File: config.mk
export PLATFORM = asap7
export DESIGN_NAME = prefetch_fetch_stage_flat
export DESIGN_NICKNAME = d
export VERILOG_FILES = /design/src/rtl/prefetch_fetch_stage_pkg.sv /design/src/rtl/prefetch_fetch_stage_if.sv /design/src/rtl/prefetch_fetch_stage_fetch_queue.sv /design/src/rtl/prefetch_fetch_stage.sv /design/src/flat_wrapper.sv
export SDC_FILE = /design/constraint.sdc
export NUM_CORES = 1
export LEC_CHECK = 0
export ABC_AREA = 1
export BUFFER_PORTS_ARGS = -buffer_cell BUFx2_ASAP7_75t_R
export CORE_UTILIZATION = 60
export CORNER = BC
export DETAILED_ROUTE_END_ITERATION = 8
export GPL_TIMING_DRIVEN = 0
export MAX_ROUTING_LAYER = M5
export PLACE_DENSITY = 0.82
export SKIP_LAST_GASP = 1
export SYNTH_ARGS = -nofsm -noshare
export SYNTH_HDL_FRONTEND = slang
export SYNTH_SLANG_ARGS = --single-unit
export TNS_END_PERCENT = 100
File: constraint.sdc
# times in ps, capacitances in fF
create_clock -name clock -period 700 [get_ports clock]
set_input_delay 35 -clock clock [delete_from_list [all_inputs] [get_ports clock]]
set_output_delay 35 -clock clock [all_outputs]
set_load 10 [all_outputs]
File: src/rtl/prefetch_fetch_stage_pkg.sv
// Shared types for the prefetching fetch stage: machine word, redirect enables,
// and the queue entry carried toward decode.
package prefetch_fetch_stage_pkg;

    typedef logic [31:0] word;

    typedef enum logic {BRANCH_DISABLE = 1'b0, BRANCH_ENABLE = 1'b1} branch_en_t;
    typedef enum logic {JAL_DISABLE    = 1'b0, JAL_ENABLE    = 1'b1} jal_op_t;
    typedef enum logic {JALR_DISABLE   = 1'b0, JALR_ENABLE   = 1'b1} jalr_op_t;

    typedef struct packed {
        word pc;
        word inst;
    } fetch_entry_t;

    localparam word PC_STEP = 32'd4;

    // Sequential successor address, wrapping at 32 bits.
    function automatic word next_pc(input word pc_in);
        return pc_in + PC_STEP;
    endfunction

endpackage

File: src/rtl/prefetch_fetch_stage_if.sv
// Instruction-memory request/response channel and decode-side handshake.
interface prefetch_fetch_stage_if;
    import prefetch_fetch_stage_pkg::*;

    logic imem_req_valid;
    logic imem_req_ready;
    word  imem_req_addr;
    logic imem_resp_valid;
    word  imem_resp_data;
    logic inst_valid;
    logic inst_ready;
    word  instruction_out;
    word  pc;
    word  pc_4;

    modport master (
        output imem_req_valid, imem_req_addr, inst_valid, instruction_out, pc, pc_4,
        input  imem_req_ready, imem_resp_valid, imem_resp_data, inst_ready
    );

    modport slave (
        input  imem_req_valid, imem_req_addr, inst_valid, instruction_out, pc, pc_4,
        output imem_req_ready, imem_resp_valid, imem_resp_data, inst_ready
    );

endinterface

File: src/rtl/prefetch_fetch_stage_fetch_queue.sv
// Synchronous FIFO of fetched {pc, instruction} entries; flush wins over push/pop.
module prefetch_fetch_stage_fetch_queue
    import prefetch_fetch_stage_pkg::*;
#(
    parameter int DEPTH = 4,
    parameter int CNT_W = $clog2(DEPTH + 1)
) (
    input  logic               clock,
    input  logic               reset,
    input  logic               push,
    input  fetch_entry_t       push_entry,
    input  logic               pop,
    input  logic               flush,
    output logic               full,
    output logic               empty,
    output logic [CNT_W-1:0]   count,
    output fetch_entry_t       head
);

    localparam int PTR_W = (DEPTH > 1) ? $clog2(DEPTH) : 1;

    fetch_entry_t         mem_r [DEPTH];
    logic [PTR_W-1:0]     wr_ptr_r;
    logic [PTR_W-1:0]     rd_ptr_r;
    logic [CNT_W-1:0]     count_r;
    logic                 do_push_s;
    logic                 do_pop_s;

    // Overflow and underflow attempts are ignored rather than corrupting state.
    always_comb begin
        do_push_s = push && (count_r != CNT_W'(DEPTH));
        do_pop_s  = pop  && (count_r != {CNT_W{1'b0}});
    end

    // Storage, pointers and occupancy.
    always_ff @(posedge clock or posedge reset) begin
        if (reset) begin
            wr_ptr_r <= {PTR_W{1'b0}};
            rd_ptr_r <= {PTR_W{1'b0}};
            count_r  <= {CNT_W{1'b0}};
            for (int i = 0; i < DEPTH; i++) begin
                mem_r[i] <= '{pc: 32'h0000_0000, inst: 32'h0000_0000};
            end
        end else if (flush) begin
            wr_ptr_r <= {PTR_W{1'b0}};
            rd_ptr_r <= {PTR_W{1'b0}};
            count_r  <= {CNT_W{1'b0}};
        end else begin
            if (do_push_s) begin
                mem_r[wr_ptr_r] <= push_entry;
                wr_ptr_r        <= wr_ptr_r + PTR_W'(1'b1);
            end
            if (do_pop_s) begin
                rd_ptr_r <= rd_ptr_r + PTR_W'(1'b1);
            end
            count_r <= count_r + CNT_W'(do_push_s) - CNT_W'(do_pop_s);
        end
    end

    assign full  = (count_r == CNT_W'(DEPTH));
    assign empty = (count_r == {CNT_W{1'b0}});
    assign count = count_r;
    assign head  = mem_r[rd_ptr_r];

endmodule

File: src/rtl/prefetch_fetch_stage.sv
// Prefetching fetch stage: issues memory requests ahead of decode, buffers
// responses in an in-order queue, and drops stale responses after a redirect.
module prefetch_fetch_stage
    import prefetch_fetch_stage_pkg::*;
#(
    parameter word RESET_VECTOR    = 32'h0000_0000,
    parameter int  QUEUE_DEPTH     = 4,
    parameter int  MAX_OUTSTANDING = 2
) (
    input  logic                    clock,
    input  logic                    reset,
    input  branch_en_t              branch_en,
    input  jal_op_t                 jal_en,
    input  jalr_op_t                jalr_en,
    input  word                     jump_address,
    prefetch_fetch_stage_if.master  bus
);

    localparam int IF_W = $clog2(MAX_OUTSTANDING + 1);
    localparam int QC_W = $clog2(QUEUE_DEPTH + 1);

    word             fetch_pc_r;
    word             resp_pc_r;
    logic [IF_W-1:0] inflight_r;
    logic [IF_W-1:0] drop_r;

    logic            redirect_s;
    logic            room_s;
    logic            req_valid_s;
    logic            fire_s;
    logic            resp_track_s;
    logic            keep_s;
    logic            pop_s;
    logic            q_full_s;
    logic            q_empty_s;
    logic [QC_W-1:0] q_count_s;
    fetch_entry_t    q_head_s;
    fetch_entry_t    push_entry_s;

    // Request credit: never ask for more than the queue can absorb once every
    // response that will be kept has landed.
    always_comb begin
        redirect_s   = (branch_en == BRANCH_ENABLE) || (jal_en == JAL_ENABLE) ||
                       (jalr_en == JALR_ENABLE);
        room_s       = (32'(q_count_s) + 32'(inflight_r) - 32'(drop_r)) < 32'(QUEUE_DEPTH);
        req_valid_s  = !reset && !redirect_s && room_s &&
                       (32'(inflight_r) < 32'(MAX_OUTSTANDING));
        fire_s       = req_valid_s && bus.imem_req_ready;
        // Responses with nothing outstanding belong to pre-reset requests.
        resp_track_s = bus.imem_resp_valid && (inflight_r != {IF_W{1'b0}});
        keep_s       = resp_track_s && (drop_r == {IF_W{1'b0}}) && !redirect_s;
        pop_s        = !q_empty_s && bus.inst_ready;
        push_entry_s = '{pc: resp_pc_r, inst: bus.imem_resp_data};
    end

    // Fetch/response PC tracking and outstanding-request bookkeeping.
    always_ff @(posedge clock or posedge reset) begin
        if (reset) begin
            fetch_pc_r <= RESET_VECTOR;
            resp_pc_r  <= RESET_VECTOR;
            inflight_r <= {IF_W{1'b0}};
            drop_r     <= {IF_W{1'b0}};
        end else begin
            inflight_r <= inflight_r + IF_W'(fire_s) - IF_W'(resp_track_s);
            if (redirect_s) begin
                fetch_pc_r <= jump_address;
                resp_pc_r  <= jump_address;
                drop_r     <= inflight_r - IF_W'(resp_track_s);
            end else begin
                if (fire_s) begin
                    fetch_pc_r <= next_pc(fetch_pc_r);
                end
                if (keep_s) begin
                    resp_pc_r <= next_pc(resp_pc_r);
                end
                if (resp_track_s && (drop_r != {IF_W{1'b0}})) begin
                    drop_r <= drop_r - IF_W'(1'b1);
                end
            end
        end
    end

    prefetch_fetch_stage_fetch_queue #(
        .DEPTH (QUEUE_DEPTH),
        .CNT_W (QC_W)
    ) u_fetch_queue (
        .clock      (clock),
        .reset      (reset),
        .push       (keep_s && !q_full_s),
        .push_entry (push_entry_s),
        .pop        (pop_s),
        .flush      (redirect_s),
        .full       (q_full_s),
        .empty      (q_empty_s),
        .count      (q_count_s),
        .head       (q_head_s)
    );

    assign bus.imem_req_valid  = req_valid_s;
    assign bus.imem_req_addr   = fetch_pc_r;
    assign bus.inst_valid      = !q_empty_s;
    assign bus.instruction_out = q_empty_s ? 32'h0000_0000 : q_head_s.inst;
    assign bus.pc              = q_empty_s ? 32'h0000_0000 : q_head_s.pc;
    assign bus.pc_4            = q_empty_s ? 32'h0000_0000 : next_pc(q_head_s.pc);

endmodule

File: src/flat_wrapper.sv
// flat-port wrapper written by rule: the top's interface ports become plain ports
module prefetch_fetch_stage_flat import prefetch_fetch_stage_pkg::*;
#(
    parameter word RESET_VECTOR    = 32'h0000_0000,
    parameter int  QUEUE_DEPTH     = 4,
    parameter int  MAX_OUTSTANDING = 2
)
  (clock, reset, branch_en, jal_en, jalr_en, jump_address, bus_imem_req_valid, bus_imem_req_addr, bus_inst_valid, bus_instruction_out, bus_pc, bus_pc_4, bus_imem_req_ready, bus_imem_resp_valid, bus_imem_resp_data, bus_inst_ready);
  prefetch_fetch_stage_if bus_i ();
  input  logic clock;
  input  logic reset;
  input  branch_en_t branch_en;
  input  jal_op_t jal_en;
  input  jalr_op_t jalr_en;
  input  word jump_address;
  output wire logic [$bits(bus_i.imem_req_valid)-1:0] bus_imem_req_valid;
  output wire logic [$bits(bus_i.imem_req_addr)-1:0] bus_imem_req_addr;
  output wire logic [$bits(bus_i.inst_valid)-1:0] bus_inst_valid;
  output wire logic [$bits(bus_i.instruction_out)-1:0] bus_instruction_out;
  output wire logic [$bits(bus_i.pc)-1:0] bus_pc;
  output wire logic [$bits(bus_i.pc_4)-1:0] bus_pc_4;
  input wire logic [$bits(bus_i.imem_req_ready)-1:0] bus_imem_req_ready;
  input wire logic [$bits(bus_i.imem_resp_valid)-1:0] bus_imem_resp_valid;
  input wire logic [$bits(bus_i.imem_resp_data)-1:0] bus_imem_resp_data;
  input wire logic [$bits(bus_i.inst_ready)-1:0] bus_inst_ready;
  assign bus_imem_req_valid = bus_i.imem_req_valid;
  assign bus_imem_req_addr = bus_i.imem_req_addr;
  assign bus_inst_valid = bus_i.inst_valid;
  assign bus_instruction_out = bus_i.instruction_out;
  assign bus_pc = bus_i.pc;
  assign bus_pc_4 = bus_i.pc_4;
  assign bus_i.imem_req_ready = bus_imem_req_ready;
  assign bus_i.imem_resp_valid = bus_imem_resp_valid;
  assign bus_i.imem_resp_data = bus_imem_resp_data;
  assign bus_i.inst_ready = bus_inst_ready;
  prefetch_fetch_stage #(.RESET_VECTOR(RESET_VECTOR), .QUEUE_DEPTH(QUEUE_DEPTH), .MAX_OUTSTANDING(MAX_OUTSTANDING)) u_core (.clock(clock), .reset(reset), .branch_en(branch_en), .jal_en(jal_en), .jalr_en(jalr_en), .jump_address(jump_address), .bus(bus_i));
endmodule
==> flow_results.xml <==
<?xml version="1.0" encoding="UTF-8"?>
<metrics>
  <group name="final_layout">
    <metric name="final_design_area_no_fill" unit="µm²">346.6</metric>
    <metric name="layout-drive-gt1-share" unit="%">24.07</metric>
    <metric name="finish.net_count" unit="">2955</metric>
    <metric name="areaGrowthSynthToFinish" unit="%">17.06</metric>
    <metric name="antennaDiodeCount" unit="">0</metric>
  </group>
  <group name="timing">
    <metric name="period_share" unit="%">57.00</metric>
    <metric name="worst_setup_skew_after_layout" unit="ps">7.007</metric>
    <metric name="report.final.setup_viol" unit="">0</metric>
    <metric name="fin_hold_ws" unit="ps">2.437</metric>
    <metric name="finalMaxSlewViolations" unit="">0</metric>
    <metric name="rsz_0062_raised_after_global_routing" unit="">no</metric>
    <metric name="fmax" unit="MHz">2506</metric>
    <metric name="layout_min_cycle_time" unit="ps">399.0</metric>
    <metric name="finalHoldViolations" unit="">0</metric>
    <metric name="maxSlewHeadroom" unit="%">66.67</metric>
    <metric name="tightestPinTransition" unit="ps">106.7</metric>
  </group>
  <group name="setup_path">
    <metric name="r2r_end" unit="">u_core.bus.imem_req_addr[31]</metric>
    <metric name="timing.critical_path.slowest_cell_delay" unit="ps">56</metric>
    <metric name="cp-start-kind" unit="">register</metric>
    <metric name="crit_fanout" unit="">10</metric>
    <metric name="r2r.worst_path.cells" unit="">12</metric>
    <metric name="endpoint_kind" unit="">output pin</metric>
    <metric name="cp_slowest_cell" unit="">DFFASRHQNx1</metric>
    <metric name="regToRegSetupSlack" unit="ps">385</metric>
    <metric name="reg2reg_from" unit="">u_core.u_fetch_queue.count[0]</metric>
    <metric name="cp_arrival" unit="ps">364</metric>
    <metric name="setup.worst_path.class" unit="">reg2out</metric>
    <metric name="worstPathCellList" unit="">INVx3 -&gt; BUFx4f -&gt; BUFx3 -&gt; BUFx2 -&gt; BUFx2 -&gt; BUFx2 -&gt; AO21x1 -&gt; AOI21x1 -&gt; BUFx2 -&gt; BUFx2</metric>
    <metric name="critical-path-top-cell-by-count" unit="">BUFx2</metric>
    <metric name="cp_top_family" unit="">buffers and inverters</metric>
    <metric name="cp.required" unit="ps">665</metric>
    <metric name="cp.buffers_inverters" unit="">8</metric>
  </group>
  <group name="logic_synthesis">
    <metric name="yosys_warnings" unit="">1</metric>
    <metric name="synthDominantCellAreaShare" unit="%">42.12</metric>
    <metric name="yosys-top-cells-area" unit="">DFFASRHQNx1 (42%), NOR2x1 (13%), AO21x1 (11%), NAND2x1 (6.9%), AOI21x1 (3.8%)</metric>
    <metric name="synth_commonest_cells" unit="">NOR2x1 (453), AO21x1 (368), DFFASRHQNx1 (329), NAND2x1 (233), INVx1 (169)</metric>
    <metric name="synth-seq-area-share" unit="%">42.12</metric>
    <metric name="synth_area" unit="µm²">296.1</metric>
    <metric name="postSynthCellCount" unit="">2220</metric>
    <metric name="yosys.area.top_type" unit="">DFFASRHQNx1</metric>
    <metric name="netlist-cell-type-count" unit="">40</metric>
    <metric name="synth_area_per_cell" unit="µm²">0.1334</metric>
    <metric name="async_reset_ff_share" unit="%">100.0</metric>
    <metric name="ys_dominant_reg_cell" unit="">DFFASRHQNx1</metric>
    <metric name="count_leader_synth" unit="">NOR2x1</metric>
    <metric name="postSynthRegisterBits" unit="">329</metric>
  </group>
  <group name="clock_network">
    <metric name="cts-root-buf" unit="">BUFx8</metric>
    <metric name="clkTransAtPathRegs" unit="ps">14</metric>
    <metric name="cts_repair_resizes" unit="">0</metric>
    <metric name="clk_path_buf_depth" unit="">3</metric>
    <metric name="cts_inserted_buffers" unit="">18</metric>
    <metric name="clock_tree_from_tritoncts" unit="">done</metric>
    <metric name="cts.hold.buffers_added" unit="">106</metric>
    <metric name="clkSinkCount" unit="">329</metric>
    <metric name="clock_latency_late_sink" unit="ps">69</metric>
    <metric name="ctsHtreeMaxLevel" unit="">1</metric>
    <metric name="cts_post_setup_buffers_inserted" unit="">0</metric>
  </group>
  <group name="hold_path">
    <metric name="holdPathEnd" unit="">u_core.resp_pc_r[8]</metric>
    <metric name="worstHoldStart" unit="">jump_address[8]</metric>
    <metric name="min_delay_path_depth" unit="">4</metric>
    <metric name="worstHoldPathType" unit="">in2reg</metric>
  </group>
  <group name="run">
    <metric name="maxCapViolCount" unit="">0</metric>
  </group>
  <group name="pwr">
    <metric name="power.density" unit="nW/µm²">5623</metric>
    <metric name="worst_ir_drop_vdd" unit="mV">2.867</metric>
    <metric name="power.static_leakage" unit="nW">193.2</metric>
  </group>
  <group name="routing">
    <metric name="detailedRoute.firstPassIterationCount" unit="">6</metric>
    <metric name="m3WireLength" unit="mm">3.572</metric>
    <metric name="wl_m2" unit="mm">2.453</metric>
    <metric name="m4_length" unit="mm">1.101</metric>
    <metric name="route.antenna.remaining_nets" unit="">0</metric>
    <metric name="drt_via_density" unit="">7.401</metric>
    <metric name="post-route-drc-count" unit="">0</metric>
    <metric name="routed-via-count" unit="">22590</metric>
    <metric name="dr.max_layer_used" unit="">M5</metric>
    <metric name="wl_per_cell" unit="µm">2.377</metric>
    <metric name="1st_iter_drt_viols" unit="">519</metric>
    <metric name="detail_route.wirelength" unit="mm">7.257</metric>
  </group>
  <group name="floorplan">
    <metric name="initial_utilization" unit="%">61.16</metric>
    <metric name="coreArea" unit="µm²">484.2</metric>
    <metric name="top_level_ports" unit="">202</metric>
    <metric name="placementRows" unit="">81</metric>
    <metric name="die_w" unit="µm">24.22</metric>
    <metric name="die_h" unit="µm">24.22</metric>
    <metric name="die_area" unit="µm²">586.4</metric>
  </group>
  <group name="placed_design">
    <metric name="dpl.hpwl" unit="mm">5.496</metric>
    <metric name="numPortBuffers" unit="">201</metric>
    <metric name="gp_routability_congestion" unit="">0.6766</metric>
    <metric name="placedInstanceArea" unit="µm²">331.8</metric>
  </group>
  <group name="outcome">
    <metric name="result_of_the_run" unit="">completed</metric>
  </group>
  <group name="grt">
    <metric name="grt_start_max_net_pins" unit="">62</metric>
    <metric name="grt_pass1_wl" unit="mm">11.11</metric>
    <metric name="grt_use_total" unit="%">19.27</metric>
    <metric name="vias_in_the_first_global_route" unit="">20440</metric>
    <metric name="grt_overflow" unit="">0</metric>
  </group>
</metrics>
[layer usage]
metal	vias up	global-route usage, %
M1	8200	-
M2	12290	36.72
M3	1977	30.16
M4	124	3.548
M5	0	1.893
M6	0	-
M7	-	-
[power breakdown]
group	switching (W)	internal (W)	leakage (nW)	total, W
clock network	0.000248	0.000273	6.90	0.000521
registers	0.0000650	0.000695	40.5	0.000760
logic	0.000402	0.000265	146	0.000668
[sequential cells by signal, indices dropped and copies added (netlist names)]
name / count
u_core.u_fetch_queue.mem_r: 256
u_core.bus.imem_req_addr: 31
u_core.resp_pc_r: 31
u_core.u_fetch_queue.count: 3
u_core.drop_r: 2
u_core.inflight_r: 2
u_core.u_fetch_queue.rd_ptr_r: 2
u_core.u_fetch_queue.wr_ptr_r: 2
[worst max path at each step]
stage                                                end                             start  depth (start not counted)
after detailed placement                    bus_pc_4[18]  u_core.u_fetch_queue.rd_ptr_r[0]                         13
after global placement    u_core.u_fetch_queue.mem_r[71]                             reset                          2
final                                        bus_pc_4[0]  u_core.u_fetch_queue.rd_ptr_r[0]                         10
after CTS                                   bus_pc_4[18]  u_core.u_fetch_queue.rd_ptr_r[0]                         13
after global routing                        bus_pc_4[18]  u_core.u_fetch_queue.rd_ptr_r[0]                         13
after floorplan              u_core.bus.imem_req_addr[0]                             reset                          1
[per-stage QoR]
stage | std cells | worst slack (ps) | util (%) | setup TNS [ps] | power [W]
2_1_floorplan | 2548 | 35.57 | - | 0 | 0.001355
3_3_place_gp | 2911 | -145.1 | 68.12 | -40129 | 0.001441
3_5_place_dp | 2917 | 375.8 | 68.52 | 0 | 0.001422
4_1_cts | 3053 | 302.3 | 71.59 | 0 | 0.001944
5_1_grt | 3053 | 289.4 | 71.59 | 0 | 0.002000
6_report | 3053 | 301.0 | 71.59 | 0 | 0.001949
[logic make-up (layout without fill, tap and decap cells)]
kind of cell | after synthesis | count (layout) | synth area share, %
compound gates | 696 | 696 | 23.56
xor+xnor | 19 | 19 | 1.034
fa+ha+maj | 2 | 2 | 0.1379
buf+inv | 312 | 655 | 6.499
flops | 329 | 329 | 42.12
other cells | 1 | 329 | 0.01477
simple gates | 861 | 861 | 26.64
[tightest hold or removal path, cell delays in order]
cell and delay (ps):
BUFx2 11, NAND2x1 13, OA211x2 19, NOR2x1 6
[layout by cell type, fill, tap and decap left out, types with 2 or more instances in the layout]
cell type and count:
FAx1 2, TIEHIx1 329, INVx1 168, AOI211x1 4, BUFx6f 9, BUFx12 2
AND4x1 6, NAND2x2 6, BUFx3 14, DFFASRHQNx1 329, AO21x1 368, NAND3x1 21
AND3x1 50, AO221x1 3, BUFx16f 22, INVx3 5, AND2x4 2, BUFx12f 2
OA21x2 98, NOR2x2 12, OAI22x1 10, NOR3x1 5, OA211x2 14, INVx4 3
NAND2x1 233, OR4x1 14, AND2x2 56, BUFx2 420, AOI22x1 3, BUFx8 6
XOR2x2 17, AOI21x1 97, OAI21x1 94, AO32x1 3, NOR2x1 453, BUFx4f 4
[cell type report]
class	count	area, µm²
multi-input cells	1578	152.1
fillers	2575	137.6
flip-flops and latches	329	124.7
repair buffers	313	24.30
tie cells	329	14.39
plain buffers	140	11.62
inverters	172	7.655
clock buffers	26	6.794
well taps	162	4.724
clock inverters	4	0.3208
Note: power is estimated with default switching activity, not from simulation.
